File: src/rtl/hazard_fwd_unit.sv
`default_nettype none
// ============================================================================
// hazard_fwd_unit : load-use stall control and EX operand forwarding selects.
// Define HFU_WB_FWD_EN to enable MEM/WB forwarding; otherwise stall instead.
// Rev 1.0
// ============================================================================
module hazard_fwd_unit #(
  parameter int LOAD_STALL = 1
) (
  input  logic       clk,
  input  logic       reset,
  input  logic [4:0] id_rs,
  input  logic [4:0] id_rt,
  input  logic [4:0] id_dest,
  input  logic       id_regwrite,
  input  logic       id_memread,
  input  logic       flush,
  output logic       stall,
  output logic [1:0] fwd_a,
  output logic [1:0] fwd_b,
  output logic [4:0] ex_dest,
  output logic [4:0] mem_dest,
  output logic [4:0] wb_dest,
  output logic       wb_regwrite
);

  typedef enum logic [0:0] {
    ST_RUN  = 1'b0,
    ST_HOLD = 1'b1
  } state_t;

  localparam logic [1:0] C_HOLD_CNT = 2'(LOAD_STALL - 1);

  state_t     r_state;
  logic [1:0] r_cnt;

  logic [4:0] r_ex_rs, r_ex_rt, r_ex_dest;
  logic       r_ex_regwrite, r_ex_memread;
  logic [4:0] r_mem_dest, r_wb_dest;
  logic       r_mem_regwrite, r_wb_regwrite;

  logic       w_load_hazard;
  logic       w_mem_hazard;
  logic       w_stall;

  // Selects the youngest producer of a source register; $0 never matches.
  function automatic logic [1:0] fwd_sel(input logic [4:0] src,
                                         input logic       mem_rw,
                                         input logic [4:0] mem_d,
                                         input logic       wb_rw,
                                         input logic [4:0] wb_d);
    logic [1:0] sel;
    sel = 2'b00;
    if (mem_rw && (mem_d != 5'd0) && (mem_d == src))
      sel = 2'b01;
`ifdef HFU_WB_FWD_EN
    else if (wb_rw && (wb_d != 5'd0) && (wb_d == src))
      sel = 2'b10;
`else
    else if (wb_rw && (wb_d == src) && 1'b0)
      sel = 2'b00;
`endif
    return sel;
  endfunction

  assign w_load_hazard = r_ex_memread && r_ex_regwrite && (r_ex_dest != 5'd0) &&
                         ((id_rs == r_ex_dest) || (id_rt == r_ex_dest));

`ifdef HFU_WB_FWD_EN
  assign w_mem_hazard = 1'b0;
`else
  // Without the WB path the reader waits until the producer writes the regfile.
  assign w_mem_hazard = r_mem_regwrite && (r_mem_dest != 5'd0) &&
                        ((id_rs == r_mem_dest) || (id_rt == r_mem_dest));
`endif

  always_comb begin
    w_stall = 1'b0;
    if (!flush) begin
      if (r_state == ST_HOLD)
        w_stall = 1'b1;
      else
        w_stall = w_load_hazard || w_mem_hazard;
    end
  end

  always_ff @(posedge clk) begin
    if (reset) begin
      r_state <= ST_RUN;
      r_cnt   <= 2'd0;
    end else if (flush) begin
      r_state <= ST_RUN;
      r_cnt   <= 2'd0;
    end else begin
      case (r_state)
        ST_RUN: begin
          if (w_load_hazard && (LOAD_STALL > 1)) begin
            r_state <= ST_HOLD;
            r_cnt   <= C_HOLD_CNT;
          end
        end
        ST_HOLD: begin
          r_cnt <= r_cnt - 2'd1;
          if (r_cnt == 2'd1)
            r_state <= ST_RUN;
        end
        default: begin
          r_state <= ST_RUN;
          r_cnt   <= 2'd0;
        end
      endcase
    end
  end

  always_ff @(posedge clk) begin
    if (reset) begin
      r_ex_rs        <= 5'd0;
      r_ex_rt        <= 5'd0;
      r_ex_dest      <= 5'd0;
      r_ex_regwrite  <= 1'b0;
      r_ex_memread   <= 1'b0;
      r_mem_dest     <= 5'd0;
      r_mem_regwrite <= 1'b0;
      r_wb_dest      <= 5'd0;
      r_wb_regwrite  <= 1'b0;
    end else begin
      r_mem_dest     <= r_ex_dest;
      r_mem_regwrite <= r_ex_regwrite;
      r_wb_dest      <= r_mem_dest;
      r_wb_regwrite  <= r_mem_regwrite;
      if (w_stall || flush) begin
        r_ex_rs       <= 5'd0;
        r_ex_rt       <= 5'd0;
        r_ex_dest     <= 5'd0;
        r_ex_regwrite <= 1'b0;
        r_ex_memread  <= 1'b0;
      end else begin
        r_ex_rs       <= id_rs;
        r_ex_rt       <= id_rt;
        r_ex_dest     <= id_dest;
        r_ex_regwrite <= id_regwrite;
        r_ex_memread  <= id_memread;
      end
    end
  end

  assign stall       = w_stall;
  assign fwd_a       = fwd_sel(r_ex_rs, r_mem_regwrite, r_mem_dest, r_wb_regwrite, r_wb_dest);
  assign fwd_b       = fwd_sel(r_ex_rt, r_mem_regwrite, r_mem_dest, r_wb_regwrite, r_wb_dest);
  assign ex_dest     = r_ex_dest;
  assign mem_dest    = r_mem_dest;
  assign wb_dest     = r_wb_dest;
  assign wb_regwrite = r_wb_regwrite;

endmodule
`default_nettype wire

File: config.mk
export PLATFORM = ihp-sg13g2
export DESIGN_NAME = hazard_fwd_unit
export DESIGN_NICKNAME = d
export VERILOG_FILES = /design/src/rtl/hazard_fwd_unit.sv
export SDC_FILE = /design/constraint.sdc
export NUM_CORES = 1
export LEC_CHECK = 0
export BUFFER_PORTS_ARGS = -buffer_cell sg13g2_buf_4
export CAP_MARGIN = 20
export CORE_MARGIN = 24
export CORE_UTILIZATION = 48
export DETAILED_ROUTE_END_ITERATION = 16
export PLACE_DENSITY = 0.8
export SETUP_SLACK_MARGIN = 0.4
export SYNTH_ARGS = -nofsm -noshare
export SYNTH_HDL_FRONTEND = slang
export SYNTH_SLANG_ARGS = --single-unit
File: constraint.sdc
create_clock -name clk -period 0.97 [get_ports clk]
set_input_delay 0.2425 -clock clk [delete_from_list [all_inputs] [get_ports clk]]
set_output_delay 0.2425 -clock clk [all_outputs]
set_load 0.02 [all_outputs]
Word-level counts from Yosys, hierarchy flattened:

Cells that the tools add are included.
W data, S select, Z words.

* bits of input ports: 20
* word-level logic and storage cells: 41
* flip-flop bits (word level): 32
* output and inout port bits: 21

* bitwise logic cells: 1
* equal/unequal tests: 7
* mux-type cells: 5
* add/sub/neg operators: 1
* reduce and logical (&&, ||, !) cells: 16

Operator list (number)
* $eq A5 B5 Y1: 6
* $reduce_bool A5 Y1: 2
* $logic_and A1 B1 Y1: 7
* $mux W1: 5
* $logic_or A1 B1 Y1: 4
* $reduce_or A2 Y1: 2
* $reduce_or A3 Y1: 1
* $eq A2 B1 Y1 const B: 1
* $sub A2 B1 Y2 const B: 1
* $not A1 Y1: 1

Longest topological paths before layout:

Gate-level depths: netlist (run 1).

* depth after elaboration: 8
* depth in mapped cells: 8
* depth with buffers taken out: 5

Least setup slack after synthesis (run 1):

OpenSTA, ideal clock, no wires.

* path type: register to output
* start: reg r_mem_dest[2], in the netlist mem_dest[2]
* end: out stall
* cell stages (with the launch flop): 5
* path buffers: 0
* data required time: 0.727 ns
* data arrival time: 0.900 ns
* path slack: -0.173 ns
* path through: dfrbpq_1 > or4_1 > o21ai_1 > nor3_1 > or3_1

* cells in the longest elaborated chain, start to end: 6
* elaborated cells between the ends (all ways): 9
* classes of those cells: eq/ne (2); mux (2); reduce/logical (5)

Ends and longest elaborated chain
* from (decl): line 39 `logic [4:0] r_mem_dest, r_wb_dest;`
* from (signal assigned): line 127 `r_mem_dest <= r_ex_dest;`
* $eq A5 B5 Y1 / $reduce_bool A5 Y1 (equally long branches): line 74, 73
* $logic_or A1 B1 Y1 / $logic_and A1 B1 Y1 (equally long branches): line 74, 73
* $logic_and A1 B1 Y1 (*): line 73 `assign w_mem_hazard = r_mem_regwrite && (r_mem_dest != 5'd0) &&`
* $logic_or A1 B1 Y1 (*): line 83 `w_stall = w_load_hazard || w_mem_hazard;`
* $mux W1 (*): line 80 `if (r_state == ST_HOLD)`
* $mux W1 (*): line 79 `if (!flush) begin`
* to (decl): line 18 `output logic stall,`

Mark *: on every way between the ends. The rest lies on a longest branch, timed or not.

Worst setup path in the final report (run 1):

* start: reg r_mem_dest[2], in the netlist mem_dest[2]
* end: out fwd_a[0]

* cells in the longest elaborated chain, start to end: 4
* elaborated cells between the ends (all ways): 5
* classes of those cells: eq/ne (1); mux (1); reduce/logical (3)

Ends and longest elaborated chain
* $reduce_bool A5 Y1: line 54 `if (mem_rw && (mem_d != 5'd0) && (mem_d == src))`
* $logic_and A1 B1 Y1: line 54
* $logic_and A1 B1 Y1 (*): line 54
* $mux W1 (*): line 54
* to (decl): line 19 `output logic [1:0] fwd_a,`

Marks and branches as above.

==> results of run 1 <==
[synth_stat cells, types with 2 or more instances]
cell type	instances	area (um^2)
sg13g2_a22oi_1	2	21.7
sg13g2_buf_1	4	29.0
sg13g2_dfrbpq_1	32	1570
sg13g2_nand2_1	17	123
sg13g2_nand3_1	3	27.2
sg13g2_nor2_1	6	43.5
sg13g2_nor2_2	2	21.8
sg13g2_nor2b_1	14	127
sg13g2_nor3_1	13	118
sg13g2_nor3_2	10	163
sg13g2_nor4_1	4	43.5
sg13g2_o21ai_1	2	18.1
sg13g2_xnor2_1	7	102
sg13g2_xor2_1	25	363
[report_power, final]
group	switching, uW	internal [uW]
Sequential	21.7	1830
Clock	344	409
Combinational	134	200
Total	500	2440
[flip-flops by register name, summed over array words and instances (netlist names), 2 cells and up]
signal,count
mem_dest,5
r_ex_rt,5
ex_dest,5
r_cnt,2
wb_dest,5
r_ex_rs,5
[layer usage]
metal,share of wire,up-vias,track usage
Metal1,-,739,-
Metal3,0.39,37,0.0855
Metal4,0.032,0,0
Metal2,0.58,563,0.156
Metal5,0,-,0
[logic make-up (layout without fill, tap and decap cells)]
kind of cell           after synthesis  count (layout)  synth area share
buffers and inverters                9             104            0.0434
other                                2              34           0.00496
flip-flops                          32              32             0.536
XOR/XNOR                            32              32             0.159
AO/OA/AOI/OAI                        4               4            0.0136
AND/OR/NAND/NOR                     73              73             0.244
[stage by stage]
step | util | area [um^2] | hold slack [ns] | std cells | total power, uW
final | 0.840 | 4940 | 0.163 | 279 | 2940
after global routing | 0.840 | 4940 | 0.138 | 279 | 3050
after CTS | 0.767 | 4510 | 0.150 | 271 | 2890
after detailed placement | 0.662 | 3890 | 0.268 | 248 | 2100
after global placement | 0.662 | 3890 | 0.272 | 248 | 2090
after floorplan | - | 3210 | 0.254 | 184 | 1990
[layout by cell type, fill, tap and decap left out]
cell,count
sg13g2_buf_4,35
sg13g2_tiehi,32
sg13g2_buf_1,27
sg13g2_xor2_1,25
sg13g2_nor3_2,21
sg13g2_buf_8,18
sg13g2_nand2_1,17
sg13g2_dfrbpq_1,17
sg13g2_dfrbpq_2,15
sg13g2_nor2b_1,12
sg13g2_buf_2,12
sg13g2_buf_16,11
sg13g2_xnor2_1,7
sg13g2_nor2_1,5
sg13g2_nor4_2,4
sg13g2_nand3_1,3
sg13g2_nor2_2,3
sg13g2_nor3_1,2
sg13g2_a22oi_1,2
sg13g2_o21ai_1,2
sg13g2_nor2b_2,2
sg13g2_tielo,2
sg13g2_nand2b_1,1
sg13g2_or4_1,1
sg13g2_inv_4,1
sg13g2_or3_1,1
sg13g2_and2_1,1
[worst min-delay path by stage]
stage	slack, ns	endpoint	from
floorplan	0.25	r_mem_regwrite$_SDFF_PP0_	r_ex_regwrite$_SDFF_PP0_
global placement	0.27	r_mem_regwrite$_SDFF_PP0_	r_ex_regwrite$_SDFF_PP0_
detailed placement	0.27	r_mem_regwrite$_SDFF_PP0_	r_ex_regwrite$_SDFF_PP0_
CTS	0.15	r_mem_regwrite$_SDFF_PP0_	reset
global route	0.14	r_mem_regwrite$_SDFF_PP0_	reset
finish	0.16	r_mem_regwrite$_SDFF_PP0_	reset
[what timing repair did]
item	4_1_cts	5_1_grt
setup endpoints to repair	47	46
gates resized for setup	52	38
endpoints found under the hold margin	0	0
setup buffers	8	8
pin swaps	13	20
[cell type report]
class	instances	area, um^2
Inverter	1	10.9
Sequential cell	32	1590
Tie cell	34	247
Clock buffer	15	174
Multi-Input combinational cell	109	1350
Fill cell	197	938
Timing Repair Buffer	88	1560
[critical path: stages (launching register included)]
cell             delay (ns)
sg13g2_dfrbpq_2        0.21
sg13g2_buf_8           0.08
sg13g2_buf_16          0.06
sg13g2_xnor2_1         0.09
sg13g2_nand3_1         0.13
sg13g2_nor4_2          0.19
sg13g2_buf_4           0.15
==> run_results.csv, run 1 <==
group,metric,value,unit
status,run_status,"finished, violations left",
status,failing_checks,"setup timing",
yosys,ys.flop_type,"sg13g2_dfrbpq_1",
timing,setup_tns_final,-5.93,ns
timing,tightest_slew,0.194,ns
detailed_routing,postRouteWirelength,6660,um
min_path,min-delay-path-class,"in2reg",
detailed_routing,vias_per_cell,4.80,
grt,grt-ovfl-total,0,
cts,post_cts_hold_buffer_count,0,
grt,number_of_global_route_vias_before_repair,1406,
floorplanning,start_util,0.498,
floorplanning,die_area,15900,um^2
worst_setup_path,worstSetupStartpointType,"register",
yosys,synthesized_cell_area,2930,um^2
finish,layout-area-overhead-vs-synth,68.8,%
timing,layout_min_cycle_time,1.37,ns
cts,cts-root-to-sink-buffers,2,
floorplanning,core.rowCount,20,
cts,tritoncts_num_sinks,32,
finish,diodes,0,
detailed_routing,wire_per_inst,23.9,um
cts,clkLatencyLatePin,0.23,ns
worst_setup_path,worst_r2r_endpoint,"r_ex_rt[4]$_SDFF_PP0_",
worst_setup_path,critical_path.endpoint_type,"primary output",
grt,groute.usage.overall,0.0582,
worst_setup_path,reg2reg_slack,-0.29,ns
worst_setup_path,cp.required,0.73,ns
floorplanning,fp.dieW,126,um
grt,antenna_found_initial,0,
cts,cts_buffers,9,
worst_setup_path,crit_path_start,"mem_dest[2]$_SDFF_PP0_",
cts,cts_tree,"done",
floorplanning,pin_count,41,
detailed_routing,metal4_wirelength,215,um
cts,clock_tree.htree_level_count,3,
timing,max_fclk,0.729,GHz
detailed_routing,via_count,1339,
place,count_of_buffers_from_port_buffering,38,
detailed_routing,metal3RoutedLength,2600,um
yosys,synth_seq_cells,32,
detailed_routing,detail-route-antenna-nets,0,
place,weighted_congestion_at_the_end_of_routability_driven_global_placement,0.544,
timing,drv_fanout,0,
worst_setup_path,timing.critical_path.to,"fwd_a[0]",
timing,max-slew-margin-rel,0.922,
floorplanning,placeableCoreArea,5880,um^2
detailed_routing,pre_antenna_drt_iters,4,
detailed_routing,routedLengthmetal2,3840,um
timing,slew_violations,0,
yosys,synth_seq_area_share,0.536,
timing,finalHoldViolCount,0,
finish,fraction_of_final_layout_cells_sized_beyond_drive_strength_1,0.437,
place,preCtsSetupSlack,-0.300,ns
worst_setup_path,r2r.worst_path.cells,8,
min_path,min_delay_path_depth,2,
timing,grt_setup_unrepaired,"yes",
grt,grt_first_pass_wirelength,9720,um
worst_setup_path,timing.setup.critical_path_class,"reg2out",
floorplanning,taps,0,
yosys,postSynthCellCount,152,
grt,grt_max_degree,9,
floorplanning,chipHeight,126,um
flow_run,maxCapViolations,0,
pwr,power_per_cell_area,595,nW/um^2
cts,clk_root_buffer_cell,"sg13g2_buf_4",
timing,final_min_period_over_clock_period,1.41,
yosys,synth-warning-count,1,
timing,fin_worst_skew,0.00857,ns
pwr,ir_worst_vdd,7.49,mV
finish,final_net_count,295,
pwr,p_leak,0.116,uW
worst_setup_path,path_max_fanout,4,
worst_setup_path,reg2reg_from,"mem_dest[1]$_SDFF_PP0_",
detailed_routing,drt-initial-drc-count,71,
yosys,netlist-cell-type-count,25,
place,dp_hpwl,4580,um
cts,cts.reportedPaths.clkPinSlew,0.04,ns
worst_setup_path,worst-endpoint-arrival,1.13,ns
detailed_routing,drc,0,
timing,setup_slack,-0.402,ns
yosys,avgSynthCellArea,19.3,um^2
timing,setup_failing_eps_final,21,
Power figures use the tool's default switching activity.
==> run 2, diff against run 1 <==
==> constraint.sdc (replaced) <==
create_clock -name clk -period 1.1 [get_ports clk]
set_input_delay 0.275 -clock clk [delete_from_list [all_inputs] [get_ports clk]]
set_output_delay 0.275 -clock clk [all_outputs]
set_load 0.02 [all_outputs]
==> run 2 against run 1 <==
The flow still finishes with violations (setup timing); final cell count increased by 0.36%; clock power decreased by 14%; via count increased by 5.2%; die area unchanged; critical path depth increased by 6; clock skew decreased by 0.0048 ns; worst hold slack improved by 0.050 ns; power decreased by 13%; non-clock buffer count unchanged; sequential share of layout area increased by 1.1 points; sequential power decreased by 12%; largest cell class unchanged.
==> run_results.csv, run 2 (synthesis results as in run 1) <==
group,metric,value,unit
timing,drv_fanout,0,
floorplanning,taps,0,
cts,cts_buffers,9,
timing,slew_violations,0,
floorplanning,fp.dieW,126,um
grt,number_of_global_route_vias_before_repair,1455,
timing,final_min_period_over_clock_period,1.33,
grt,grt_max_degree,9,
timing,hold_ws,0.213,ns
status,run_status,"finished, violations left",
timing,max_fclk,0.681,GHz
cts,post_cts_hold_buffer_count,0,
finish,layout_commonest_cell,"sg13g2_buf_4",
timing,setup_tns_final,-6.93,ns
grt,grt_first_pass_wirelength,9820,um
place,weighted_congestion_at_the_end_of_routability_driven_global_placement,0.560,
detailed_routing,via_count,1409,
grt,groute.usage.overall,0.0582,
pwr,swShare,0.161,
timing,layout_min_cycle_time,1.47,ns
detailed_routing,wire_per_inst,23.2,um
pwr,ir_worst_vdd,5.09,mV
cts,clkLatencyLatePin,0.22,ns
flow_run,maxCapViolations,0,
place,dp_hpwl,4850,um
detailed_routing,pre_antenna_drt_iters,4,
cts,cts-root-to-sink-buffers,2,
floorplanning,core.rowCount,20,
cts,cts_tree,"done",
floorplanning,pin_count,41,
pwr,p_clk_frac,0.254,
grt,antenna_found_initial,0,
detailed_routing,postRouteWirelength,6510,um
worst_setup_path,worstSetupStartpointType,"register",
finish,final-seq-area,1590,um^2
floorplanning,start_util,0.498,
finish,final_net_count,295,
timing,max-slew-margin-rel,0.921,
cts,tritoncts_num_sinks,32,
cts,cts.reportedPaths.clkPinSlew,0.04,ns
cts,clk_root_buffer_cell,"sg13g2_buf_4",
min_path,min-delay-path-class,"in2reg",
cts,clock_tree.htree_level_count,3,
worst_setup_path,cp.required,1.21,ns
worst_setup_path,path_max_fanout,8,
detailed_routing,drt-initial-drc-count,44,
floorplanning,chipHeight,126,um
timing,finalHoldViolCount,0,
grt,grt-ovfl-total,0,
worst_setup_path,worst-endpoint-arrival,1.57,ns
worst_setup_path,timing.setup.critical_path_class,"reg2reg",
detailed_routing,drc,0,
pwr,power_frac_seq,0.638,
timing,tightest_slew,0.198,ns
detailed_routing,vias_per_cell,5.03,
floorplanning,placeableCoreArea,5880,um^2
finish,fraction_of_final_layout_cells_sized_beyond_drive_strength_1,0.404,
finish,layout-area-overhead-vs-synth,63.2,%
pwr,internal_power_consumption,2150,uW
detailed_routing,detail-route-antenna-nets,0,
worst_setup_path,critical_path.endpoint_type,"register",
place,count_of_buffers_from_port_buffering,38,
timing,setup_failing_eps_final,20,
finish,fill_cell_instance_count_of_the_final_layout,194,
timing,grt_setup_unrepaired,"yes",
pwr,comb_power_share,0.108,
timing,setup_slack,-0.368,ns
finish,multiInputGateArea,1320,um^2
pwr,p_sw,413,uW
pwr,power_per_cell_area,536,nW/um^2
finish,mostFrequentLayoutCells,"34 x sg13g2_buf_4, 32 x sg13g2_tiehi, 31 x sg13g2_buf_1, 25 x sg13g2_xor2_1, 22 x sg13g2_buf_8",
status,failing_checks,"setup timing",
finish,fin_util,0.812,
pwr,p_leak,0.124,uW
timing,fin_worst_skew,0.00382,ns
finish,diodes,0,
floorplanning,die_area,15900,um^2
## run 2: worst paths after layout
| check | startpoint | end | slack (ns) | cells past startpoint |
|---|---|---|---|---|
| hold / removal | flush | r_state$_SDFF_PP0_ | 0.21 | 2 |
| setup / recovery | mem_dest[2]$_SDFF_PP0_ | ex_dest[1]$_SDFF_PP0_ | -0.37 | 12 |
| setup reg to reg | mem_dest[2]$_SDFF_PP0_ | ex_dest[1]$_SDFF_PP0_ | -0.37 | 12 |
| hold reg to reg | r_ex_regwrite$_SDFF_PP0_ | r_mem_regwrite$_SDFF_PP0_ | 0.29 | 1 |
## run 2: routing by layer
layer | part of all wire | wire [um] | up-vias | GRT usage
Metal4 | 0.021 | 134 | 0 | 0
Metal5 | 0 | 0 | - | 0
Metal2 | 0.60 | 3880 | 634 | 0.161
Metal3 | 0.38 | 2500 | 31 | 0.0814
Metal1 | - | - | 744 | -
## run 2: timing repair
item	CTS	global route
setup buffers	15	3
pin swaps	7	6
setup endpoints to repair	36	37
resized for setup	46	19
endpoints found under the hold margin	0	0
## run 2: final cells by class
type | count | share of cell area
Tie cell | 34 | 0.0517
Multi-Input combinational cell | 109 | 0.276
Sequential cell | 32 | 0.334
Timing Repair Buffer | 88 | 0.299
Inverter | 1 | 0.00114
Clock buffer | 16 | 0.0380
## run 2: worst max-delay path, cell delays in order, from the launching register on
cell             delay [ns]
sg13g2_dfrbpq_2        0.20
sg13g2_buf_1           0.08
sg13g2_xor2_1          0.12
sg13g2_nor3_2          0.10
sg13g2_a22oi_1         0.07
sg13g2_buf_1           0.08
sg13g2_buf_2           0.07
sg13g2_buf_1           0.06
sg13g2_buf_1           0.06
sg13g2_buf_2           0.07
sg13g2_o21ai_1         0.17
sg13g2_buf_4           0.20
sg13g2_nor3_2          0.05
## run 2: metrics by stage
| stage | setup WS, ns | std cells | power, uW | cell area [um^2] |
|---|---|---|---|---|
| 5_1_grt | -0.471 | 280 | 2650 | 4780 |
| 3_5_place_dp | -0.200 | 246 | 1850 | 3930 |
| 6_report | -0.368 | 280 | 2560 | 4780 |
| 3_3_place_gp | -0.206 | 246 | 1840 | 3930 |
| 4_1_cts | -0.325 | 277 | 2550 | 4650 |
| 2_1_floorplan | -0.0244 | 184 | 1760 | 3250 |
## run 2: power groups by stage
| stage | registers [uW] | logic (uW) | clock network, uW |
|---|---|---|---|
| after detailed placement | 1650 | 204 | 0 |
| after floorplan | 1650 | 104 | 0 |
| final | 1630 | 277 | 649 |
| after global placement | 1640 | 198 | 0 |
| after CTS | 1630 | 258 | 661 |
| after global routing | 1630 | 298 | 721 |
